===== src/rtl/mem_port_arbiter.sv =====
// Single-port memory arbiter between instruction fetch and data access.
// Data wins by default; a starved fetch takes the port at STARVE_LIMIT.
module mem_port_arbiter #(
    parameter int STARVE_LIMIT = 4,
    parameter int ADDR_W       = 15
) (
    input  logic              i_clk,
    input  logic              i_reset,
    input  logic              i_ifReq,
    input  logic [31:0]       i_ifAddr,
    output logic              o_ifGnt,
    output logic              o_ifRvalid,
    output logic [31:0]       o_ifRdata,
    input  logic              i_dReq,
    input  logic [31:0]       i_dAddr,
    input  logic              i_dWe,
    input  logic [1:0]        i_dSize,
    input  logic              i_dSign,
    input  logic [31:0]       i_dWdata,
    output logic              o_dGnt,
    output logic              o_dRvalid,
    output logic [31:0]       o_dRdata,
    output logic              o_dErr,
    output logic              o_memEn,
    output logic              o_memWe,
    output logic [3:0]        o_memBe,
    output logic [ADDR_W-1:0] o_memAddr,
    output logic [31:0]       o_memWdata,
    input  logic [31:0]       i_memRdata
);

    typedef enum logic [1:0] {
        OWN_NONE,
        OWN_IF,
        OWN_DLOAD,
        OWN_DERR
    } owner_e;

    localparam logic [3:0] LIMIT = 4'(STARVE_LIMIT);

    logic [3:0]  starve_q, starve_d;
    owner_e      owner_q, owner_d;
    logic [1:0]  offset_q, offset_d;
    logic [1:0]  size_q, size_d;
    logic        sign_q, sign_d;
    logic        if_win, d_win, d_err;
    logic [31:0] ld_shift, ld_data;
    logic        unused_addr;

    assign unused_addr = ^{i_ifAddr[31:ADDR_W], i_dAddr[31:ADDR_W]};

    always_comb begin
        unique case (i_dSize)
            2'b00:   d_err = 1'b0;
            2'b01:   d_err = i_dAddr[0];
            2'b10:   d_err = |i_dAddr[1:0];
            default: d_err = 1'b1;
        endcase
    end

    // Reset masks the grants so no memory traffic leaks while it is held.
    assign if_win = !i_reset && i_ifReq && (!i_dReq || starve_q == LIMIT);
    assign d_win  = !i_reset && i_dReq && !if_win;

    always_comb begin
        o_ifGnt    = if_win;
        o_dGnt     = d_win;
        o_memEn    = 1'b0;
        o_memWe    = 1'b0;
        o_memBe    = 4'b0000;
        o_memAddr  = '0;
        o_memWdata = 32'h0;
        owner_d    = OWN_NONE;
        offset_d   = offset_q;
        size_d     = size_q;
        sign_d     = sign_q;
        starve_d   = starve_q;

        if (!i_ifReq || if_win) begin
            starve_d = 4'd0;
        end else if (starve_q < LIMIT) begin
            starve_d = starve_q + 4'd1;
        end

        if (if_win) begin
            o_memEn   = 1'b1;
            o_memBe   = 4'hF;
            o_memAddr = i_ifAddr[ADDR_W-1:0];
            owner_d   = OWN_IF;
        end else if (d_win) begin
            if (d_err) begin
                owner_d = OWN_DERR;
            end else begin
                o_memEn    = 1'b1;
                o_memWe    = i_dWe;
                o_memAddr  = i_dAddr[ADDR_W-1:0];
                o_memWdata = i_dWdata << {i_dAddr[1:0], 3'b000};
                unique case (i_dSize)
                    2'b00:   o_memBe = 4'b0001 << i_dAddr[1:0];
                    2'b01:   o_memBe = 4'b0011 << i_dAddr[1:0];
                    default: o_memBe = 4'hF;
                endcase
                if (!i_dWe) begin
                    owner_d  = OWN_DLOAD;
                    offset_d = i_dAddr[1:0];
                    size_d   = i_dSize;
                    sign_d   = i_dSign;
                end
            end
        end
    end

    // sign_q set means zero-extend (LBU/LHU).
    always_comb begin
        ld_shift = i_memRdata >> {offset_q, 3'b000};
        unique case (size_q)
            2'b00: ld_data = sign_q ? {24'h0, ld_shift[7:0]}
                                    : {{24{ld_shift[7]}}, ld_shift[7:0]};
            2'b01: ld_data = sign_q ? {16'h0, ld_shift[15:0]}
                                    : {{16{ld_shift[15]}}, ld_shift[15:0]};
            default: ld_data = ld_shift;
        endcase
    end

    assign o_ifRvalid = (owner_q == OWN_IF);
    assign o_ifRdata  = o_ifRvalid ? i_memRdata : 32'h0;
    assign o_dRvalid  = (owner_q == OWN_DLOAD) || (owner_q == OWN_DERR);
    assign o_dErr     = (owner_q == OWN_DERR);
    assign o_dRdata   = (owner_q == OWN_DLOAD) ? ld_data : 32'h0;

    always_ff @(posedge i_clk or posedge i_reset) begin
        if (i_reset) begin
            starve_q <= 4'd0;
            owner_q  <= OWN_NONE;
            offset_q <= 2'b00;
            size_q   <= 2'b00;
            sign_q   <= 1'b0;
        end else begin
            starve_q <= starve_d;
            owner_q  <= owner_d;
            offset_q <= offset_d;
            size_q   <= size_d;
            sign_q   <= sign_d;
        end
    end

endmodule


===== config.mk =====
export PLATFORM = asap7
export DESIGN_NAME = mem_port_arbiter
export DESIGN_NICKNAME = d
export VERILOG_FILES = /design/src/rtl/mem_port_arbiter.sv
export SDC_FILE = /design/constraint.sdc
export NUM_CORES = 1
export LEC_CHECK = 0
export CORE_MARGIN = 1.5
export CORE_UTILIZATION = 55
export CORNER = TC
export DETAILED_ROUTE_END_ITERATION = 10
export DONT_BUFFER_PORTS = 1
export GPL_TIMING_DRIVEN = 0
export PLACE_DENSITY = 0.76
export SLEW_MARGIN = 15
export SYNTH_ARGS = -nofsm -noshare
export SYNTH_HDL_FRONTEND = slang
export SYNTH_SLANG_ARGS = --single-unit

===== constraint.sdc =====
# times in ps, capacitances in fF
create_clock -name i_clk -period 230 [get_ports i_clk]
set_input_delay 23 -clock i_clk [delete_from_list [all_inputs] [get_ports i_clk]]
set_output_delay 23 -clock i_clk [all_outputs]
set_load 2 [all_outputs]

==> results of run 1 <==
metal layers:
metal / routed length, um / vias up / global-route usage [%]
M7: 0 / - / 0
M6: 0 / 0 / 0
M5: 168 / 0 / 6.27
M4: 218 / 157 / 5.36
M3: 621 / 446 / 23.0
M2: 411 / 2050 / 23.1
M1: - / 1409 / -
sequential cells by signal, indices dropped and copies added, names as in the netlist:
signal,count
size_q,2
offset_q,2
owner_q,2
sign_q,1
starve_q,4
repair_timing:
action,4_1_cts,5_1_grt
endpoints found under the hold margin,11,0
hold buffers,2,0
pin swaps,17,5
setup endpoints to repair,122,122
gates resized for setup,68,83
setup buffers,12,7
cloned,6,4
synthesized netlist by cell type:
| cell type | instances | area, um2 |
|---|---|---|
| AND2x2_ASAP7_75t_R | 77 | 6.74 |
| AO21x1_ASAP7_75t_R | 70 | 6.12 |
| AND3x1_ASAP7_75t_R | 45 | 3.94 |
| BUFx2_ASAP7_75t_R | 30 | 2.19 |
| OA211x2_ASAP7_75t_R | 19 | 2.22 |
| OR2x2_ASAP7_75t_R | 19 | 1.66 |
| AO22x1_ASAP7_75t_R | 16 | 2.10 |
| AO32x1_ASAP7_75t_R | 15 | 1.75 |
| INVx1_ASAP7_75t_R | 15 | 0.656 |
| AO21x2_ASAP7_75t_R | 11 | 1.12 |
| DFFASRHQNx1_ASAP7_75t_R | 11 | 4.17 |
| OR3x1_ASAP7_75t_R | 11 | 0.962 |
| OA21x2_ASAP7_75t_R | 6 | 0.612 |
| NOR2x1_ASAP7_75t_R | 4 | 0.350 |
| AND2x4_ASAP7_75t_R | 3 | 0.437 |
| AOI21x1_ASAP7_75t_R | 3 | 0.350 |
| BUFx3_ASAP7_75t_R | 3 | 0.262 |
| INVx2_ASAP7_75t_R | 3 | 0.175 |
| AND4x1_ASAP7_75t_R | 2 | 0.204 |
| BUFx6f_ASAP7_75t_R | 2 | 0.292 |
| NAND2x1_ASAP7_75t_R | 2 | 0.175 |
| AND5x1_ASAP7_75t_R | 1 | 0.117 |
| AO211x2_ASAP7_75t_R | 1 | 0.233 |
| AOI211x1_ASAP7_75t_R | 1 | 0.175 |
| NOR3x1_ASAP7_75t_R | 1 | 0.160 |
| TIEHIx1_ASAP7_75t_R | 1 | 0.0437 |
| XNOR2x2_ASAP7_75t_R | 1 | 0.160 |
worst max path at each step:
stage | start | to
6_report | offset_q[0] | o_dRdata[24]
3_5_place_dp | offset_q[0] | o_dRdata[23]
3_3_place_gp | offset_q[0] | o_dRdata[24]
5_1_grt | offset_q[0] | o_dRdata[23]
4_1_cts | offset_q[0] | o_dRdata[23]
2_1_floorplan | offset_q[0] | o_dRdata[21]
power breakdown:
part	switching (mW)	internal (mW)	total, mW
clock network	0.0194	0.0176	0.0370
logic	0.157	0.177	0.334
registers	0.00809	0.0558	0.0639
total	0.184	0.250	0.434
layout make-up:
type | instances | area, um2
Sequential cell | 11 | 4.17
Inverter | 18 | 0.933
Timing Repair Buffer | 30 | 3.32
Fill cell | 329 | 17.2
Clock buffer | 4 | 0.292
Multi-Input combinational cell | 308 | 34.7
Buffer | 33 | 3.67
Tie cell | 11 | 0.481
Tap cell | 60 | 1.75
critical path, delay by kind of cell, from the launching register on:
family / cells / cell delay (ps)
AOI/OAI and AO/OA: 4 / 120
DFF: 1 / 62
buffers and inverters: 2 / 48
and+or+nand+nor: 1 / 19
logic make-up after synthesis:
group | after synthesis
and+or+nand+nor | 165
AOI/OAI and AO/OA | 142
buffers and inverters | 53
DFF | 11
xor gates and xnor gates | 1
other | 1
stage by stage:
step                hold slack [ps]  utilization [%]  cell area [um2]
floorplan                      27.3                -             38.8
global placement               31.7             61.0             40.5
detailed placement             33.5             61.0             40.5
CTS                            3.24             67.3             44.8
global route                   3.24             74.2             49.3
finish                         4.28             74.2             49.3
==> metrics, run 1 <==
result of the run=finished with violations; violated checks=setup timing; CTS clk-pin slew, worst paths=~22 ps; actual transition at the worst max-transition pin=58.9 ps; fin nets=552; non-filler instance count after layout=475; Post-Syn Area per Cell=0.100 um2; first-pass GRT wire length=1920 um; setup tns final=-5424 ps; origin of the critical flop-to-flop path=starve_q[1]; ratio of total power to cell area=8810 nW/um2; per-cell via count in the routed design=8.55; CTS tree=done; global-route congestion overflow total=0; # diodes=0; Critical Setup Path Class=flip-flop to output pin; area of the die=126 um2; gate count of the mapped netlist=roughly 370; dominant combinational cell family by area after synthesis=simple AND/OR/NAND/NOR gates; Syn Std Cell Area=37.4 um2; Peak supply drop=0.00276 V; Slowest Stage Delay on Critical Path=between 60 and 70 ps; worst path required time=207 ps; Detailed Routing Iterations Pass 1=5; buffer depth of the longest clock path=2; xor/xnor share of the synthesized area=0.429%; wire length per cell after detailed routing=between 2 and 3 um; critical hold path startpoint=i_ifReq; clock sink count=11; total power consumption of the routed design=~430 uW; master of the slowest instance on the critical path=DFFASRHQNx1_ASAP7_75t_R; total track usage=about an eighth; highest-count cells in the layout ignoring fill and taps=AO21x1_ASAP7_75t_R (68), AND2x2_ASAP7_75t_R (59), AND3x4_ASAP7_75t_R (30), BUFx6f_ASAP7_75t_R (23); chip width=11.2 um; cell-by-cell listing of the critical path=BUFx6f, AND2x4, AO21x2, OA211x2, OA21x2, BUFx6f, AO21x2; total number of placement rows=30; signal arrival time at the worst endpoint=292 ps; DRC viols=0; overall routed net length=1420 um; area share of and/or/nand/nor cells after synthesis=around 39%; hold violation total from the final report=0; clock tree root driver cell=BUFx2_ASAP7_75t_R; Hold EP=starve_q[0]; register-to-register setup slack=8 ps; portion of the post-synthesis area used by sequential elements=about 11%; effective utilization at floorplan=around 56%; number of placed cells counting well taps=443; estimated wirelength of the detail-placed design=1080 um; Final Slew Violations=0; Detailed Route Iter0 Violations=133; worst-case reg-to-reg path depth=4; type of element capturing the critical path=output pin; setup skew after layout=2.79 ps; leakage=51.7 nW; core region area=~66 um2; Critical Path Fanout Max=10; count of distinct cell types in the synthesized netlist=27; Worst Setup Start Kind=flip-flop; Worst Setup Slack, final=-85.2 ps; worst hold path depth=3; clock latency of the later-clocked register in the worst-skew pair=41 ps; Antenna Violating Nets Remaining=0; gpl congestion=0.573; via count of the first global-routing pass=roughly 3,700; dpl ws=-48.3 ps; Max-slew headroom=81.6%; total number of vias=4,062; achievable frequency=around 3200 MHz; endpoint of the lowest-slack register-to-register path=offset_q[1]; maximum number of pins on one net before global-route repair=12; leading cell type in the layout, fill and taps excluded=AO21x1_ASAP7_75t_R; I/O pin total=approximately 260; share of post-route cells with drive strength above 1=61.4%; number of H-tree levels=1; number of warnings reported in the yosys synthesis log=1; MaxCap Viol Count=0; number of buffers inserted during clock tree synthesis=3; register bit count reported by yosys=11; count of input and output buffers=0; height of the chip=~11 um; setup repair after global routing missed its margin=true; setup violation total in the final timing report=87; crit share post-route=137%; adder and majority cell fraction of the synthesized area=0%; complex-gate fraction of the synthesized area=39.3%; type of the most critical hold path=input port to flip-flop; fin crit period=315 ps; area added between synthesis and finish=32.0%
No activity file was read; power rests on OpenSTA's default activity.
==> run 2: changes to the inputs <==
- CTS_BUF_LIST: default -> BUFx16f_ASAP7_75t_R
- MAX_ROUTING_LAYER: default -> M5
==> metrics, run 2 (synthesized netlist as in run 1, its figures left out) <==
endpoint of the lowest-slack register-to-register path=offset_q[1]; Peak supply drop=0.00455 V; core region area=66.5 um2; master of the slowest instance on the critical path=DFFASRHQNx1_ASAP7_75t_R; gpl congestion=0.615; clock sink count=11; leading cell type in the layout, fill and taps excluded=AO21x1_ASAP7_75t_R; Worst Setup Slack, final=-75.4 ps; I/O pin total=258; dpl ws=-48.4 ps; effective utilization at floorplan=56.2%; setup skew after layout=between 0.9 and 1 ps; via count of the first global-routing pass=between 3,000 and 4,000; register-to-register setup slack=9 ps; most flop-heavy register=starve_q; number of buffers inserted during clock tree synthesis=3; count of input and output buffers=0; number of cells on the critical path=7; result of the run=finished with violations; chip width=11.2 um; setup repair after global routing missed its margin=true; buffer depth of the longest clock path=2; actual transition at the worst max-transition pin=approximately 59 ps; wire length per cell after detailed routing=2.86 um; type of element capturing the critical path=output pin; Antenna Violating Nets Remaining=0; worst-case reg-to-reg path depth=4; cell-by-cell listing of the critical path=BUFx6f, AND2x4, AO21x2, OA211x2, OA21x2, BUFx6f, AO21x2; leakage=around 47 nW; setup tns final=-4655 ps; total number of placement rows=30; max reg flops=4; area added between synthesis and finish=22.6%; routed length on M2=425 um; Critical Path Fanout Max=10; height of the chip=11.2 um; total power consumption of the routed design=500 uW; Max-slew headroom=approximately four fifths; Worst Hold Slack=10.2 ps; total number of vias=3,953; crit share post-route=133%; per-cell via count in the routed design=approximately 8.4; number of buffer and inverter stages on the critical path=2; clock tree root driver cell=BUFx16f_ASAP7_75t_R; Detailed Route Iter0 Violations=approximately 110; launch point of the worst path=offset_q[0]; hold violation total from the final report=0; number of H-tree levels=1; first-pass GRT wire length=1900 um; maximum number of pins on one net before global-route repair=12; total track usage=between 10% and 20%; routed wl M3=569 um; area of the die=between 100 and 150 um2; Detailed Routing Iterations Pass 1=4; CTS tree=done; fin nets=548; violated checks=setup timing; signal arrival time at the worst endpoint=282 ps; ratio of total power to cell area=10,900 nW/um2; clock latency of the later-clocked register in the worst-skew pair=35 ps; Slowest Stage Delay on Critical Path=slightly below 60 ps; Final Slew Violations=0; share of post-route cells with drive strength above 1=a little over half; fin crit period=305 ps; origin of the critical flop-to-flop path=starve_q[0]; worst path required time=207 ps; setup violation total in the final timing report=87; Critical Setup Path Class=flip-flop to output pin; Worst Setup Start Kind=flip-flop; estimated wirelength of the detail-placed design=around 1100 um; highest-count cells in the layout ignoring fill and taps=AO21x1_ASAP7_75t_R (68), AND2x2_ASAP7_75t_R (59), AND3x1_ASAP7_75t_R (36), BUFx3_ASAP7_75t_R (26), AND2x4_ASAP7_75t_R (21); CTS clk-pin slew, worst paths=roughly 8 ps; overall routed net length=1350 um; DRC viols=0; crit path capture=o_dRdata[23]; # diodes=0; global-route congestion overflow total=0; family with the most delay on the worst path=compound AO/OA/AOI/OAI gates; achievable frequency=3270 MHz; MaxCap Viol Count=0; routed wire length on M4=176 um; type of the most critical hold path=input port to async pin
==> run 2: cell type report <==
class | count | area, um2
Buffer | 33 | 3.37
Clock buffer | 3 | 0.962
Clock inverter | 1 | 0.0437
Fill cell | 393 | 20.7
Inverter | 18 | 0.875
Multi-Input combinational cell | 308 | 31.4
Sequential cell | 11 | 4.17
Tap cell | 60 | 1.75
Tie cell | 11 | 0.481
Timing Repair Buffer | 26 | 2.78
==> run 2: worst min path at each step <==
stage	slack [ps]	to	start	cells after the start
3_3_place_gp	32	owner_q[0]	i_reset	1
3_5_place_dp	34	owner_q[1]	i_reset	1
6_report	10	starve_q[0]	i_reset	2
2_1_floorplan	27	offset_q[0]	i_reset	1
4_1_cts	9	owner_q[1]	i_reset	2
5_1_grt	12	starve_q[0]	i_reset	2
==> run 2: through the flow <==
step / instance area, um2 / util (%) / cells
floorplan: 38.8 / - / 383
global route: 45.8 / 68.9 / 471
finish: 45.8 / 68.9 / 471
global placement: 40.5 / 61.0 / 443
detailed placement: 40.5 / 61.0 / 443
CTS: 44.9 / 67.5 / 464
==> run 2: repair_timing <==
item / 4_1_cts / 5_1_grt
hold endpoints to repair: 11 / 0
setup buffers: 10 / 9
cloned: 6 / 1
setup endpoints to repair: 121 / 121
pin swaps: 16 / 7
hold buffers: 1 / 0
resized for setup: 49 / 18
==> run 2: per-layer routing <==
layer | vias up | GRT usage [%] | part of all wire, %
M4 | 153 | 4.30 | 13
M2 | 1986 | 23.9 | 32
M1 | 1401 | - | -
M3 | 413 | 22.2 | 42
M5 | 0 | 7.20 | 13
M7 | - | - | 0
M6 | 0 | - | 0
==> run 2: power breakdown <==
part / switching, mW / internal [mW] / total (mW) / leakage [nW]
logic: 0.150 / 0.168 / 0.318 / 43.4
clock network: 0.0262 / 0.0907 / 0.117 / 1.56
registers: 0.00809 / 0.0565 / 0.0646 / 1.85
total: 0.184 / 0.315 / 0.500 / 46.8
==> run 3: changes to the inputs <==
- ABC_AREA: default -> 1
- CORE_UTILIZATION: 55 -> 59
- PLACE_DENSITY: 0.76 -> 0.8
==> metrics, run 3 <==
dpl ws=-47.1 ps; DRC viols=0; setup violation total in the final timing report=92; combinational cell fraction of total power=71.0%; type of element capturing the critical path=output pin; signal arrival time at the worst endpoint=260 ps; maximum number of pins on one net before global-route repair=12; Detailed Route Iter0 Violations=just under 90; Final Slew Violations=0; total cell area at the placement stage=48.3 um2; leakage=51.1 nW; buffer depth of the longest clock path=2; hold violation total from the final report=0; Worst Hold Slack=between 0.09 and 0.1 ps; highest-count cells in the layout ignoring fill and taps=AOI21x1_ASAP7_75t_R (42), NAND2x1_ASAP7_75t_R (37), AND3x1_ASAP7_75t_R (37), INVx1_ASAP7_75t_R (32), AND2x2_ASAP7_75t_R (28); fraction of power spent switching nets=43.1%; Post-Syn Area per Cell=0.101 um2; internal power summed over all cells=~350 uW; leading cell type in the layout, fill and taps excluded=AOI21x1_ASAP7_75t_R; portion of total power attributed to sequential cells=10.1%; area added between synthesis and finish=23.4%; number of H-tree levels=1; Peak supply drop=0.00636 V; number of buffers inserted during clock tree synthesis=3; setup repair after global routing missed its margin=true; ratio of total power to cell area=11,200 nW/um2; portion of the post-synthesis area used by sequential elements=under 10%; Synth top area share=10.9%; # diodes=0; chip width=11.7 um; I/O pin total=around 260; area of the die=138 um2; Critical Setup Path Class=flip-flop to output pin; CTS tree=done; largest cells by area after synthesis=AOI21x1_ASAP7_75t_R (11%), AND3x1_ASAP7_75t_R (11%), DFFASRHQNx1_ASAP7_75t_R (9.3%); Post-synth ARST share=100%; type of the most critical hold path=input port to async pin; total track usage=about 17%; register bit count reported by yosys=11; Antenna Violating Nets Remaining=0; via count of the first global-routing pass=4,135; per-cell via count in the routed design=~8.2; result of the run=finished with violations; most common cell in the netlist=AND3x1_ASAP7_75t_R; fin crit period=283 ps; max reg flops=4; clock network fraction of design power=between 10% and 20%; Slowest Stage Delay on Critical Path=57 ps; count of input and output buffers=0; total power consumption of the routed design=between 600 and 700 uW; worst path required time=approximately 210 ps; total number of vias=~4,600; crit share post-route=123%; commonest cells in the netlist=AND3x1_ASAP7_75t_R (55), AOI21x1_ASAP7_75t_R (42), NAND2x1_ASAP7_75t_R (40); count of distinct cell types in the synthesized netlist=31; violated checks=setup timing; core region area=72.8 um2; achievable frequency=3530 MHz; Syn Std Cell Area=between 40 and 50 um2; CTS clk-pin slew, worst paths=9 ps; setup tns final=-3821 ps; height of the chip=11.7 um; post-route cell area=55.4 um2; Max-slew headroom=65.8%; cell taking the most area after synthesis=AOI21x1_ASAP7_75t_R; wire length per cell after detailed routing=2.83 um; number of warnings reported in the yosys synthesis log=1; clock sink count=11; number of placed cells counting well taps=515; Worst Setup Start Kind=flip-flop; MaxCap Viol Count=0; Post-synth top flop=DFFASRHQNx1_ASAP7_75t_R; most flop-heavy register=starve_q; effective utilization at floorplan=61.8%; total number of placement rows=31; first-pass GRT wire length=between 2000 and 2500 um; Final Core Density=76.2%; net switching power=269 uW; estimated wirelength of the detail-placed design=1240 um; master of the slowest instance on the critical path=DFFASRHQNx1_ASAP7_75t_R; overall routed net length=1570 um; global-route congestion overflow total=0; share of post-route cells with drive strength above 1=48.9%; cell-by-cell listing of the critical path=BUFx6f, BUFx12f, BUFx12f, AND2x4, AO21x1, AO21x1, NAND2x1, AOI21x1; fin nets=630; gate count of the mapped netlist=443; actual transition at the worst max-transition pin=110 ps; gpl congestion=0.615; Critical Path Fanout Max=10; Detailed Routing Iterations Pass 1=4; Worst Setup Slack, final=-53.5 ps; non-filler instance count after layout=approximately 560; clock tree root driver cell=BUFx16f_ASAP7_75t_R; setup skew after layout=1.44 ps; clock latency of the later-clocked register in the worst-skew pair=35 ps
run 3: cell types whose count changed after synthesis, sizes merged, moves of 4 or more:
cell    before  now
NAND2        2   41
OR2         19    7
AO21        81   29
AOI21        3   42
OA211       19   23
AND2        80   36
AOI211       1    8
AND3        45   55
NOR2         4   46
OAI21        0    8
INV         18   42
OA21         6   27
AO32        15    1
run 3: logic make-up after synthesis:
family	Yosys count	synth area share [%]
other cells	1	0.0973
buf+inv	80	11.2
flops	11	9.28
xor+xnor	1	0.357
compound gates	154	38.9
simple gates	196	40.1
run 3: final timing paths:
| check | startpoint | end | slack (ps) | cells after the start |
|---|---|---|---|---|
| min in group i_clk | i_ifReq | starve_q[3] | 7 | 2 |
| min reg2reg | sign_q | sign_q | 74 | 3 |
| max in group asynchronous | i_reset | offset_q[0] | 215 | 2 |
| max reg2reg | starve_q[2] | size_q[0] | -44 | 10 |
| max | offset_q[0] | o_dRdata[13] | -53 | 8 |
| min | i_reset | starve_q[3] | 0.1 | 2 |
run 3: routing by layer:
layer  vias to the layer above  wire length, um  GRT usage, %  part of all wire (%)
M3                         518              663          24.1                    42
M2                        2291              510          27.5                    32
M5                           0              152          6.00                   9.7
M4                         141              246          4.79                    16
M1                        1605                -             -                     -
M6                           0                0             -                     0
M7                           -                0             -                     0
run 3: critical path, delay by kind of cell, from the launching register on:
family / cells / cell delay (ps)
AO/OA/AOI/OAI: 3 / 60
buffers and inverters: 3 / 69
flip-flops: 1 / 57
AND/OR/NAND/NOR: 2 / 33
run 3: power groups by stage:
stage	sequential (mW)	clock, mW	combinational (mW)
2_1_floorplan	0.0632	0	0.351
3_3_place_gp	0.0640	0	0.381
3_5_place_dp	0.0640	0	0.386
4_1_cts	0.0634	0.118	0.423
5_1_grt	0.0638	0.120	0.457
6_report	0.0632	0.118	0.442
run 3: area by class of cell:
cell class	count	area, um2
plain buffers	38	4.48
clock buffers	3	0.962
clock inverters	1	0.0437
fillers	365	17.3
inverters	42	2.14
multi-input cells	351	37.3
flip-flops and latches	11	4.17
well taps	62	1.81
tie cells	11	0.481
repair buffers	36	4.01
run 3: what timing repair did:
action,in CTS,in global routing
endpoints found under the setup margin,100,127
gates cloned,5,3
setup buffers,20,5
hold buffers,5,0
hold endpoints to repair,15,0
pin swaps,14,8
resized for setup,52,46
